<file path="config.mk">
export PLATFORM = asap7
export DESIGN_NAME = sprite_rom_arbiter
export DESIGN_NICKNAME = d
export VERILOG_FILES = /design/src/rtl/sprite_arb_pkg.sv /design/src/rtl/sprite_arb_rr_pick.sv /design/src/rtl/sprite_rom_arbiter.sv
export SDC_FILE = /design/constraint.sdc
export NUM_CORES = 1
export LEC_CHECK = 0
export ABC_AREA = 1
export BUFFER_PORTS_ARGS = -buffer_cell BUFx2_ASAP7_75t_R
export CAP_MARGIN = 20
export CORE_MARGIN = 0.75
export CORE_UTILIZATION = 35
export CORNER = TC
export CTS_BUF_LIST = BUFx8_ASAP7_75t_R BUFx16f_ASAP7_75t_R
export DETAILED_ROUTE_END_ITERATION = 16
export HOLD_SLACK_MARGIN = 12.0
export PLACE_DENSITY = 0.58
export SLEW_MARGIN = 20
export SYNTH_ARGS = -nofsm -noshare
export SYNTH_HDL_FRONTEND = slang
export SYNTH_SLANG_ARGS = --single-unit
</file>
<file path="constraint.sdc">
# times in ps, capacitances in fF
create_clock -name vga_clk -period 450 [get_ports vga_clk]
set_input_delay 22.5 -clock vga_clk [delete_from_list [all_inputs] [get_ports vga_clk]]
set_output_delay 22.5 -clock vga_clk [all_outputs]
set_load 2 [all_outputs]
</file>
<file path="src/rtl/sprite_arb_pkg.sv">
// Shared definitions for the sprite ROM arbiter: default sizes, requester ID type, slot names.
package sprite_arb_pkg;

    localparam int unsigned DEF_NUM_REQ  = 4;
    localparam int unsigned DEF_ADDR_W   = 11;
    localparam int unsigned DEF_DATA_W   = 4;
    localparam int unsigned DEF_ROM_LAT  = 1;
    localparam int unsigned DEF_LOCK_MAX = 16;

    typedef logic [$clog2(DEF_NUM_REQ)-1:0] req_id_t;

    typedef enum req_id_t {
        REQ_TANK0   = 2'd0,
        REQ_TANK1   = 2'd1,
        REQ_BATTERY = 2'd2,
        REQ_BULLET  = 2'd3
    } req_slot_e;

endpackage

</file>
<file path="src/rtl/sprite_arb_rr_pick.sv">
// Rotating find-first: scans req starting at ptr, wrapping mod NUM_REQ; first set bit wins.
module sprite_arb_rr_pick #(
    parameter int unsigned NUM_REQ = 4,
    parameter int unsigned ID_W    = (NUM_REQ > 1) ? $clog2(NUM_REQ) : 1
) (
    input  logic [NUM_REQ-1:0] req,
    input  logic [ID_W-1:0]    ptr,
    output logic               any,
    output logic [ID_W-1:0]    winner
);

    always_comb begin
        int unsigned idx;
        idx    = 0;
        any    = 1'b0;
        winner = '0;
        for (int unsigned k = 0; k < NUM_REQ; k++) begin
            idx = (32'(ptr) + k) % NUM_REQ;
            if (!any && req[ID_W'(idx)]) begin
                any    = 1'b1;
                winner = ID_W'(idx);
            end
        end
    end

endmodule

</file>
<file path="src/rtl/sprite_rom_arbiter.sv">
// Round-robin arbiter sharing one synchronous sprite ROM port, with ID-tagged read return.
// Optional burst locking enabled by defining SPRITE_ARB_LOCK_EN.
module sprite_rom_arbiter
    import sprite_arb_pkg::*;
#(
    parameter int unsigned NUM_REQ  = DEF_NUM_REQ,
    parameter int unsigned ADDR_W   = DEF_ADDR_W,
    parameter int unsigned DATA_W   = DEF_DATA_W,
    parameter int unsigned ROM_LAT  = DEF_ROM_LAT,
    parameter int unsigned LOCK_MAX = DEF_LOCK_MAX,
    localparam int unsigned ID_W    = (NUM_REQ > 1) ? $clog2(NUM_REQ) : 1
) (
    input  logic                      vga_clk,
    input  logic                      reset,
    input  logic [NUM_REQ-1:0]        req,
    input  logic [NUM_REQ*ADDR_W-1:0] req_addr,
`ifdef SPRITE_ARB_LOCK_EN
    input  logic [NUM_REQ-1:0]        req_lock,
`endif
    output logic [NUM_REQ-1:0]        gnt,
    output logic [ADDR_W-1:0]         rom_address,
    input  logic [DATA_W-1:0]         rom_q,
    output logic                      rd_valid,
    output logic [ID_W-1:0]           rd_id,
    output logic [DATA_W-1:0]         rd_data
);

    logic [ID_W-1:0]   ptr;
    logic [ID_W-1:0]   adv_ptr;
    logic [ADDR_W-1:0] last_addr;
    logic              any;
    logic [ID_W-1:0]   winner;
    logic              vld_pipe [ROM_LAT];
    logic [ID_W-1:0]   id_pipe  [ROM_LAT];

    sprite_arb_rr_pick #(
        .NUM_REQ (NUM_REQ),
        .ID_W    (ID_W)
    ) u_pick (
        .req    (req),
        .ptr    (ptr),
        .any    (any),
        .winner (winner)
    );

    // Grant decode and address mux; idle cycles hold the previous address.
    always_comb begin
        gnt         = '0;
        rom_address = last_addr;
        if (any) begin
            gnt[winner] = 1'b1;
            for (int unsigned i = 0; i < NUM_REQ; i++) begin
                if (winner == ID_W'(i)) begin
                    rom_address = req_addr[i*ADDR_W +: ADDR_W];
                end
            end
        end
    end

    assign adv_ptr = (32'(winner) == NUM_REQ - 1) ? '0 : winner + ID_W'(1);

`ifdef SPRITE_ARB_LOCK_EN
    localparam int unsigned CNT_W = $clog2(LOCK_MAX + 1);

    logic [CNT_W-1:0] lock_cnt;
    logic [CNT_W-1:0] lock_run;
    logic [ID_W-1:0]  lock_id;

    // Length of the locked run including this cycle's grant.
    assign lock_run = (lock_cnt != '0 && lock_id == winner) ? lock_cnt + CNT_W'(1) : CNT_W'(1);

    // A locked winner parks ptr on itself so it wins again; the run is capped at LOCK_MAX.
    always_ff @(posedge vga_clk or posedge reset) begin
        if (reset) begin
            ptr      <= '0;
            lock_cnt <= '0;
            lock_id  <= '0;
        end else if (any) begin
            lock_id <= winner;
            if (req_lock[winner] && (32'(lock_run) < LOCK_MAX)) begin
                ptr      <= winner;
                lock_cnt <= lock_run;
            end else begin
                ptr      <= adv_ptr;
                lock_cnt <= '0;
            end
        end
    end
`else
    always_ff @(posedge vga_clk or posedge reset) begin
        if (reset) begin
            ptr <= '0;
        end else if (any) begin
            ptr <= adv_ptr;
        end
    end
`endif

    // Address history and the {valid,id} return pipeline matching ROM latency.
    always_ff @(posedge vga_clk or posedge reset) begin
        if (reset) begin
            last_addr <= '0;
            for (int unsigned k = 0; k < ROM_LAT; k++) begin
                vld_pipe[k] <= 1'b0;
                id_pipe[k]  <= '0;
            end
        end else begin
            last_addr   <= rom_address;
            vld_pipe[0] <= any;
            id_pipe[0]  <= winner;
            for (int unsigned k = 1; k < ROM_LAT; k++) begin
                vld_pipe[k] <= vld_pipe[k-1];
                id_pipe[k]  <= id_pipe[k-1];
            end
        end
    end

    assign rd_valid = vld_pipe[ROM_LAT-1];
    assign rd_id    = id_pipe[ROM_LAT-1];
    assign rd_data  = rom_q;

endmodule

</file>
==> results of run 1 <==
[critical path, delay by kind of cell, from the launching register on]
kind	cells	cell delay (ps)
AOI/OAI and AO/OA	6	99
buffers and inverters	6	136
DFF	1	74
and+or+nand+nor	4	66
[routing by layer]
| metal | GRT usage (%) | vias to the layer above | wire, um |
|---|---|---|---|
| M4 | 2.56 | 49 | 60 |
| M1 | - | 914 | - |
| M2 | 17.8 | 1164 | 237 |
| M6 | 0.132 | 0 | 0 |
| M7 | 0 | - | 0 |
| M5 | 3.56 | 2 | 39 |
| M3 | 15.2 | 142 | 302 |
[cells in the mapped netlist]
| cell type | count |
|---|---|
| AND2x2 | 12 |
| AND3x1 | 2 |
| AND2x4 | 1 |
| OR3x1 | 12 |
| NOR2x1 | 13 |
| INVx2 | 3 |
| NOR3x1 | 2 |
| AO21x1 | 11 |
| NAND2x2 | 1 |
| NAND2x1 | 48 |
| NAND3x1 | 6 |
| AOI21x1 | 17 |
| TIEHIx1 | 1 |
| BUFx5 | 1 |
| BUFx2 | 10 |
| BUFx3 | 3 |
| INVx1 | 29 |
| OR4x1 | 9 |
| XOR2x2 | 1 |
| OAI21x1 | 30 |
| DFFASRHQNx1 | 16 |
| BUFx6f | 3 |
[metrics by stage]
step	utilization, %	worst slack (ps)	cells	instance area, um^2	hold slack [ps]
finish	49.3	2.30	388	35.2	13.9
global route	49.3	-17.1	388	35.2	14.3
CTS	48.6	1.09	386	34.7	13.8
detailed placement	46.2	-0.711	373	33.0	45.0
global placement	46.2	8.72	373	33.0	45.0
floorplan	-	57.5	246	26.5	33.8
[worst paths after layout]
check / from / to / slack (ps) / cells after the start
setup / recovery: ptr[0] / rom_address[7] / 2 / 16
hold / removal: req_addr[35] / last_addr[2] / 14 / 4
setup reg to reg: ptr[0] / last_addr[8] / 75 / 15
hold reg to reg: last_addr[3] / last_addr[3] / 73 / 2
max in group asynchronous: reset / ptr[0] / 395 / 3
min in group asynchronous: reset / last_addr[0] / 27 / 3
[kinds of logic after synthesis]
logic type             count (synthesis)
buffers and inverters                 49
AO/OA/AOI/OAI                         58
flip-flops                            16
AND/OR/NAND/NOR                      106
XOR/XNOR                               1
other                                  1
[cell usage in the layout, fill, tap and decap left out, types with 4 or more instances in the layout]
master       instances
BUFx8                4
OR4x1                9
OR3x1               12
BUFx6f               6
AO21x1              11
NAND3x1              5
AOI21x1             17
BUFx2               68
OAI21x1             30
DFFASRHQNx1         16
INVx1               28
AND2x2              12
NAND2x1             48
TIEHIx1             16
NOR2x1              11
INVx2                4
BUFx3               17
[flip-flops by register name, indices dropped and copies added, names as in the netlist]
name / flops
rd_id: 2
last_addr: 11
rd_valid: 1
ptr: 2
[layout make-up]
cell class                 instances  area, um^2  share of cell area (%)
multi-input combinational        165        17.0                    48.2
timing repair buffer              92        7.44                    21.1
sequential                        16        6.07                    17.2
tap                               62        1.81                    5.13
inverter                          32        1.49                    4.22
clock buffer                       4       0.700                    1.99
tie                               16       0.700                    1.99
timing repair inverter             1      0.0583                   0.166
[timing repair]
item	4_1_cts	5_1_grt
hold buffers	1	0
resized for setup	5	5
endpoints found under the setup margin	11	11
gates cloned	2	0
hold endpoints to repair	7	0
setup buffers	6	2
pin swaps	3	4
==> summary.md, run 1 <==
| Metric | Value |
|---|---|
| Status | finished, final reports clean |
| Initial drt markers | 22 |
| Syn Area/Cell | roughly 0.11 um^2 |
| IO Pins | 76 |
| Clk Latency, worst-skew pair | about 44 ps |
| Post-synthesis sequential area ratio | 23.5% |
| Synth Cell Area | ~26 um^2 |
| Syn Inst Count | between 200 and 250 |
| Top area cells in the synthesized netlist | DFFASRHQNx1, NAND2x1, OAI21x1 |
| Fillcell total | roughly 440 |
| Clk slew on worst S/H paths | 15 ps |
| Area grow syn2layout | 36.4% |
| RD Place Congestion | 0.588 |
| Post-synthesis xor/xnor area fraction | 0.621% |
| Final setup vio count | 0 |
| Worst-case clock buffer depth | 2 |
| Core ar. | 71.4 um^2 |
| Fin nets | about 380 |
| CP peak stage delay | around 74 ps |
| Slew HR | between 50% and 60% |
| Min-Delay Path Class | in2reg |
| RSZ-0062 raised after global routing | yes |
| Critical Setup Path Class | reg2out |
| Worst EP required | around 430 ps |
| Total CTS buffers | 3 |
| CP cell instances | BUFx6f, INVx2, NAND2x1, AOI21x1, NOR2x2, INVx2, OAI21x1, OAI21x1, BUFx6f, AOI21x1, BUFx6f, NAND2x1, NAND3x1, AOI21x1, OAI21x1, BUFx2 |
| Max FO, Critical Path | 8 |
| Root Driver | BUFx8 |
| Adder-cell share of the synthesized area | 0% |
| Flops & latches, synth | 16 |
| H-tree depth | 1 |
| Simple logic cell fraction of the synthesized area | around two fifths |
| Clk sinks | 16 |
| CP arrival | between 400 and 500 ps |
| Setup TNS | 0 ps |
| Starting Density | a little over a third |
| Yosys top cell area share | a little under a quarter |
| Pin count of the biggest net entering global routing | 17 |
| Largest family of logic cells by synthesized area | simple AND/OR/NAND/NOR gates |
| Post-route ant nets | 0 |
| Input/output buffers | 67 |
| Period utilization | between 90 and 100% |
| Die Y | between 10 and 15 um |
| MaxCap Viol Count | 0 |
| CP max stage cell | DFFASRHQNx1 |
| Compound-gate portion of the synthesized area | 25.0% |
| Worst Tran Pin Value | 144 ps |
| Vias in the first global route | roughly 2.2k |
| Period minus WS final | around 450 ps |
| Yosys Warn Count | 1 |
| Hold Fails Final Rpt | 0 |
| Total gr overflow | 0 |
| Worst Setup Start Kind | flip-flop |
| N_diodes | 0 |
| Peak Freq | about 2200 MHz |
| Die width | around 10 um |
| Aggregate routed wire length | 639 um |
| Via/cell ratio | ~5.9 |
| Synth area leader | DFFASRHQNx1 |
| 1st-pass router iterations | 2 |
| Netlist cell types | 22 |
| Share of layout cells above drive strength 1 | 36.5% |
| First-pass GRT wire length | roughly 1.0 mm |
| Max Transition Viols Final | 0 |
| Placement Rows | 31 |
| Full die area | ~100 um^2 |
| Crit end category | output port |
| Vias | ~2.3k |
| Post-DP HPWL | approximately 480 um |
| Gr usage total | 8.00% |
| DRC viols | 0 |
| Clock skew | between 0.5 and 0.6 ps |
| CTS tree | done |
| Wirelength per Cell | approximately 1.6 um |
Power of run 1 is left out: the tool's default activity adds up to more than one toggle a clock period on the data nets, which glitch-free logic cannot reach.
==> run 2, diff against run 1 <==
--- a/config.mk
+++ b/config.mk
@@ -5,7 +5,6 @@
 export SDC_FILE = /design/constraint.sdc
 export NUM_CORES = 1
 export LEC_CHECK = 0
-export ABC_AREA = 1
 export BUFFER_PORTS_ARGS = -buffer_cell BUFx2_ASAP7_75t_R
 export CAP_MARGIN = 20
 export CORE_MARGIN = 0.75
@@ -14,7 +13,8 @@
 export CTS_BUF_LIST = BUFx8_ASAP7_75t_R BUFx16f_ASAP7_75t_R
 export DETAILED_ROUTE_END_ITERATION = 16
 export HOLD_SLACK_MARGIN = 12.0
-export PLACE_DENSITY = 0.58
+export PLACE_DENSITY = 0.62
+export REMOVE_ABC_BUFFERS = 1
 export SLEW_MARGIN = 20
 export SYNTH_ARGS = -nofsm -noshare
 export SYNTH_HDL_FRONTEND = slang
==> summary.md, run 2 <==
| Metric | Value |
|---|---|
| Max FFs per register | 11 (unchanged) |
| Gr usage total | 7.80% (was 8.00%) |
| Vias | 1,576 (was 2,271) |
| Most frequent cells in the layout | BUFx2, INVx1, DFFASRHQNx1, TIEHIx1 (was BUFx2, NAND2x1, OAI21x1, INVx1) |
| Flops & latches, synth | 16 (unchanged) |
| CP arrival | 394 ps (was 425 ps) |
| Most common cell after layout, fill and taps aside | BUFx2 (unchanged) |
| Post-DP HPWL | 365 um (was 483 um) |
| Total gr overflow | 0 (unchanged) |
| Sw Share | about two fifths |
| Largest Register | last_addr (unchanged) |
| Max FO, Critical Path | 14 (was 8) |
| Pin count of the biggest net entering global routing | 17 (unchanged) |
| Syn Inst Count | 130 (was 231) |
| Total Power | 0.000284 W |
| Clock skew | 0.973 ps (was 0.595 ps) |
| Post-cts resize count | 0 (was 5) |
| Initial drt markers | 36 (was 22) |
| Area grow syn2layout | 36.7% (was 36.4%) |
| Sequential power share | between 20% and 30% |
| Worst-case clock buffer depth | 2 (unchanged) |
| FFs w/ async S/R, synth | 100% (unchanged) |
| Status | finished, final reports clean (unchanged) |
| Post-route ant nets | 0 (unchanged) |
| Clock power frac | about an eighth |
| CP cell instances | NAND2x1, AO21x1, OAI21x1, INVx1, AO211x2, AO32x1, BUFx2 (was BUFx6f, INVx2, NAND2x1, AOI21x1, NOR2x2, INVx2, OAI21x1, OAI21x1, BUFx6f, AOI21x1, BUFx6f, NAND2x1, NAND3x1, AOI21x1, OAI21x1, BUFx2) |
| Total CTS buffers | 3 (unchanged) |
| DRT M2 WL | 176 um (was 237 um) |
| M4 Routed Length | 44 um (was 60 um) |
| Critical Setup Path Class | reg2out (unchanged) |
| RD Place Congestion | 0.574 (was 0.588) |
| Min-Delay Path Class | in2async (was in2reg) |
| Wirelength per Cell | 1.85 um (was 1.65 um) |
| Clk Latency, worst-skew pair | 43 ps (was 44 ps) |
| Worst hold slack | 13.3 ps (was 13.9 ps) |
| Worst EP required | 428 ps (about the same) |
| Netlist cell types | 25 (was 22) |
| Yosys Warn Count | 1 (unchanged) |
| Pwr/cell area | around 12,000 mW/mm^2 |
| H-tree depth | 1 (unchanged) |
| Die width | 8.63 um (was 10.1 um) |
| Detail Route M3 WL | 211 um (was 302 um) |
| Clk slew on worst S/H paths | 14 ps (was 15 ps) |
| Final core utilization | 48.9% (was 49.3%) |
| Yosys top cell area share | 34.1% (was 23.5%) |
| MaxCap Viol Count | 0 (unchanged) |
| Slew HR | 53.8% (was 55.0%) |
| Post-synthesis sequential area ratio | 34.1% (was 23.5%) |
| Peak Freq | 2400 MHz (was 2230 MHz) |
| Worst Setup Start Kind | flip-flop (unchanged) |
| Vias in the first global route | 1,605 (was 2,242) |
| Share of layout cells above drive strength 1 | 56.4% (was 36.5%) |
| CTS tree | done (unchanged) |
| Main synth FF type | DFFASRHQNx1 (unchanged) |
| Internal power | roughly 0.00018 W |
| Max Transition Viols Final | 0 (unchanged) |
| Via/cell ratio | 6.20 (was 5.85) |
| IO Pins | 76 (unchanged) |
| Starting Density | 35.8% (was 36.1%) |
| Fin nets | 258 (was 381) |
| Max VDD drop | a little under 0.002 V |
| NetSw | roughly 0.00011 W |
| Bufs and invs on worst path | 2 (was 6) |
| Most frequent cell after synthesis | INVx1 (was NAND2x1) |
| DRC viols | 0 (unchanged) |
| Full die area | 74.4 um^2 (was 102 um^2) |
| Lkg Pwr | 16.3 nW |
| Placement Rows | 26 (was 31) |
| Power share of the combinational group | 58.1% |
| N_diodes | 0 (unchanged) |
| Synth area leader | DFFASRHQNx1 (unchanged) |
| Aggregate routed wire length | 469 um (was 639 um) |
| Root Driver | BUFx8 (unchanged) |
| Setup Fix Bufs, Post-CTS | 0 (was 6) |
| Synth cell count leaders | INVx1, DFFASRHQNx1, OA211x2, OA21x2 (was NAND2x1, OAI21x1, INVx1) |
| Clk sinks | 16 (unchanged) |
| Hold Fails Final Rpt | 0 (unchanged) |
| Top area cells in the synthesized netlist | DFFASRHQNx1, AO211x2, OA211x2 (was DFFASRHQNx1, NAND2x1, OAI21x1) |
| 1st-pass router iterations | 2 (unchanged) |
| Worst Tran Pin Value | 148 ps (was 144 ps) |
| Synth Cell Area | 17.8 um^2 (was 25.8 um^2) |
| Core ar. | 49.7 um^2 (was 71.4 um^2) |
| CP max stage cell | DFFASRHQNx1 (unchanged) |
| Setup TNS | 0 ps (unchanged) |
| Syn Area/Cell | 0.137 um^2 (was 0.112 um^2) |
| Period minus WS final | 417 ps (was 448 ps) |
| RSZ-0062 raised after global routing | no (was yes) |
| Post-CTS Hold Buffers | 0 (was 1) |
| Input/output buffers | 67 (unchanged) |
| First-pass GRT wire length | 733 um (was 1.02 mm) |
| CP peak stage delay | 79 ps (was 74 ps) |
| Final setup vio count | 0 (unchanged) |
| Crit end category | output port (unchanged) |
| Period utilization | 92.6% (was 99.5%) |
| Die Y | 8.63 um (was 10.1 um) |
| Crit-path leading delay family | compound AO/OA/AOI/OAI gates (was buffers and inverters) |
## run 2: cell types whose count changed after synthesis, sizes merged, moves of 8 or more
cell   previous run  this run
AO32              0        10
OA211             0        12
INV              32        24
AO211             0        11
NOR2             13         0
NAND2            49         1
AO21             11         3
AND2             13         4
OAI21            30         2
OA21              0        12
AOI21            17         1
OR4               9         0
## run 2: layer usage
metal | vias to the layer above | track usage, % | part of all wire (%)
M4 | 44 | 2.23 | 9.4
M2 | 812 | 16.7 | 38
M6 | 0 | 0.358 | 0
M5 | 4 | 4.70 | 7.9
M1 | 597 | - | -
M7 | - | 0 | 0
M3 | 119 | 14.5 | 45
## run 2: area by class of cell
cell class                      instances  area, um^2
Clock buffer                            3       0.525
Inverter                               24        1.08
Multi-Input combinational cell         75        9.43
Tie cell                               16       0.700
Fill cell                             299        25.4
Sequential cell                        16        6.07
Timing Repair Buffer                   68        4.97
Tap cell                               52        1.52
## run 2: final timing paths
path                                    from              to  depth (start not counted)  slack (ps)
worst max-delay path                  ptr[0]  rom_address[2]                          7          33
worst min-delay path                   reset    last_addr[8]                          2          13
worst max register to register        ptr[0]    last_addr[4]                          6         105
worst min register to register  last_addr[7]    last_addr[7]                          2          67
max in group asynchronous              reset    last_addr[6]                          2         411
min in group vga_clk            req_addr[32]   last_addr[10]                          3          26
## run 2: kinds of logic (layout without fill, tap and decap cells)
| group | after synthesis | in the layout | share of synthesized area (%) |
|---|---|---|---|
| buf+inv | 38 | 95 | 12.6 |
| other cells | 1 | 16 | 0.246 |
| simple gates | 20 | 20 | 9.93 |
| flops | 16 | 16 | 34.1 |
| compound gates | 55 | 55 | 43.2 |
## run 2: metrics by stage
step	instances	instance area, um^2	setup WS [ps]
floorplan	131	17.3	102
global placement	251	23.8	87.2
detailed placement	251	23.8	81.9
CTS	254	24.3	33.4
global route	254	24.3	14.9
finish	254	24.3	33.2
## run 2: power groups by stage
stage	sequential [W]	combinational, W	clock [W]
floorplan	0.0000818	0.000118	0
global placement	0.0000826	0.000165	0
detailed placement	0.0000833	0.000166	0
CTS	0.0000824	0.000166	0.0000372
global route	0.0000836	0.000174	0.0000388
finish	0.0000823	0.000165	0.0000366
Power figures use the tool's default switching activity.
==> run 3, diff against run 2 <==
==> constraint.sdc (replaced) <==
# times in ps, capacitances in fF
create_clock -name vga_clk -period 475 [get_ports vga_clk]
set_input_delay 23.75 -clock vga_clk [delete_from_list [all_inputs] [get_ports vga_clk]]
set_output_delay 23.75 -clock vga_clk [all_outputs]
set_load 2 [all_outputs]
==> summary.md, run 3 (synthesis results as in run 2) <==
| Metric | Value |
|---|---|
| Area grow syn2layout | 38.6% (was 36.7%) |
| MaxCap Viol Count | 0 (unchanged) |
| Capturing point of the worst reg2reg path | last_addr[3] (was last_addr[4]) |
| Die width | 8.63 um (unchanged) |
| Clk Latency, worst-skew pair | 44 ps (was 43 ps) |
| Peak Freq | approximately 2300 MHz |
| RD Place Congestion | 0.556 (was 0.574) |
| Period minus WS final | between 400 and 500 ps |
| M4 Routed Length | 47 um (was 44 um) |
| Total Power | 0.000281 W (was 0.000284 W) |
| Worst EP required | 451 ps (was 428 ps) |
| Pwr/cell area | 11,400 mW/mm^2 (was 11,700 mW/mm^2) |
| Lkg Pwr | 16.8 nW (was 16.3 nW) |
| Max FO, Critical Path | 14 (unchanged) |
| Via/cell ratio | 6.35 (was 6.20) |
| Vias in the first global route | 1,659 (was 1,605) |
| Worst hold slack | 13.1 ps (was 13.3 ps) |
| Vias | 1,632 (was 1,576) |
| Starting Density | 35.8% (unchanged) |
| Post-route ant nets | 0 (unchanged) |
| Die Y | 8.63 um (unchanged) |
| Post-cts resize count | 0 (unchanged) |
| RSZ-0062 raised after global routing | no (unchanged) |
| Total CTS buffers | 3 (unchanged) |
| Largest Register | last_addr (unchanged) |
| Core ar. | 49.7 um^2 (unchanged) |
| IO Pins | 76 (unchanged) |
| Clk sinks | 16 (unchanged) |
| Fillcell total | 273 (was 299) |
| Worst-case clock buffer depth | 2 (unchanged) |
| CP max stage cell | DFFASRHQNx1 (unchanged) |
| CP arrival | 403 ps (was 394 ps) |
| 1st-pass router iterations | 2 (unchanged) |
| Worst Tran Pin Value | 146 ps (was 148 ps) |
| Dpl ws | 68.4 ps (was 81.9 ps) |
| Crit end category | output port (unchanged) |
| N_diodes | 0 (unchanged) |
| Setup slack, reg-to-reg | 122 ps (was 105 ps) |
| Worst setup startpoint | ptr[0] (unchanged) |
| Worst Setup Start Kind | flip-flop (unchanged) |
| DRC viols | 0 (unchanged) |
| Full die area | 74.4 um^2 (unchanged) |
| Most frequent cells in the layout | BUFx2, INVx1, DFFASRHQNx1, TIEHIx1 (unchanged) |
| Share of layout cells above drive strength 1 | 57.1% (was 56.4%) |
| Placement Rows | 26 (unchanged) |
| First-pass GRT wire length | 764 um (was 733 um) |
| Root Driver | BUFx8 (unchanged) |
| Input/output buffers | 67 (unchanged) |
| Detail Route M3 WL | 235 um (was 211 um) |
| Slew HR | 54.2% (was 53.8%) |
| Hold Fails Final Rpt | 0 (unchanged) |
| Clock skew | 1.05 ps (was 0.973 ps) |
| Worst r2r src | ptr[0] (unchanged) |
| H-tree depth | 1 (unchanged) |
| CP peak stage delay | 80 ps (was 79 ps) |
| Max Transition Viols Final | 0 (unchanged) |
| Setup Fix Bufs, Post-CTS | 0 (unchanged) |
| Final setup vio count | 0 (unchanged) |
| CP cell instances | NAND2x1, AO21x1, OAI21x1, INVx1, AO211x2, AO32x1, BUFx2 (unchanged) |
| Initial drt markers | 47 (was 36) |
| Wirelength per Cell | 1.90 um (was 1.85 um) |
| Gr usage total | 8.09% (was 7.80%) |
| Clk slew on worst S/H paths | 15 ps (was 14 ps) |
| Min-Delay Path Class | in2async (unchanged) |
| Post-DP HPWL | 375 um (was 365 um) |
| Setup slack after layout | 48.7 ps (was 33.2 ps) |
| CTS tree | done (unchanged) |
| Worst R2R Path Depth | 6 (unchanged) |
| Critical Setup Path Class | reg2out (unchanged) |
| Pin count of the biggest net entering global routing | 17 (unchanged) |
| Most common cell after layout, fill and taps aside | BUFx2 (unchanged) |
| Fin nets | 260 (was 258) |
| Total gr overflow | 0 (unchanged) |
| Period utilization | between 80 and 90% |
| DRT M2 WL | 173 um (was 176 um) |
| Aggregate routed wire length | 488 um (was 469 um) |
| Post-CTS Hold Buffers | 0 (unchanged) |
| Setup TNS | 0 ps (unchanged) |
| Max FFs per register | 11 (unchanged) |
| Max VDD drop | 0.00218 V (was 0.00199 V) |
| Status | finished, final reports clean (unchanged) |
==> run 3: power breakdown <==
group | switching, W | total (W) | leakage, nW | internal [W]
Clock | 0.0000141 | 0.0000426 | 0.955 | 0.0000285
Sequential | 0.00000947 | 0.0000780 | 2.91 | 0.0000685
Combinational | 0.0000814 | 0.000161 | 12.9 | 0.0000793
==> run 3: critical path: cells and delay by family (launching register included) <==
kind | cells | cell delay [ps]
buffers and inverters | 2 | 101
AND/OR/NAND/NOR | 1 | 29
flip-flops | 1 | 80
AO/OA/AOI/OAI | 4 | 146
==> run 3: how the worst max path moves through the flow <==
stage / end / slack, ps / depth (start not counted)
final: rom_address[4] / 49 / 7
after detailed placement: rom_address[4] / 68 / 6
after CTS: rom_address[4] / 19 / 6
after global routing: rom_address[4] / 37 / 7
after floorplan: rom_address[0] / 126 / 5
after global placement: rom_address[4] / 79 / 6
==> run 3: area by class of cell <==
type | count | area, um^2 | area share, %
Tie cell | 16 | 0.700 | 2.84
Clock buffer | 4 | 0.700 | 2.84
Sequential cell | 16 | 6.07 | 24.6
Tap cell | 52 | 1.52 | 6.15
Multi-Input combinational cell | 75 | 9.43 | 38.3
Timing Repair Buffer | 70 | 5.15 | 20.9
Inverter | 24 | 1.08 | 4.38
==> run 3: per-layer routing <==
layer	vias up	track usage, %
M7	-	0
M4	43	2.02
M2	854	17.0
M5	4	3.89
M1	602	-
M3	129	16.2
M6	0	0.358
==> run 3: per-stage QoR <==
step           instances  utilization [%]  cell area [um^2]
2_1_floorplan        131                -              17.3
3_3_place_gp         250             47.7              23.7
3_5_place_dp         250             47.7              23.7
4_1_cts              254             49.1              24.4
5_1_grt              257             49.6              24.6
6_report             257             49.6              24.6
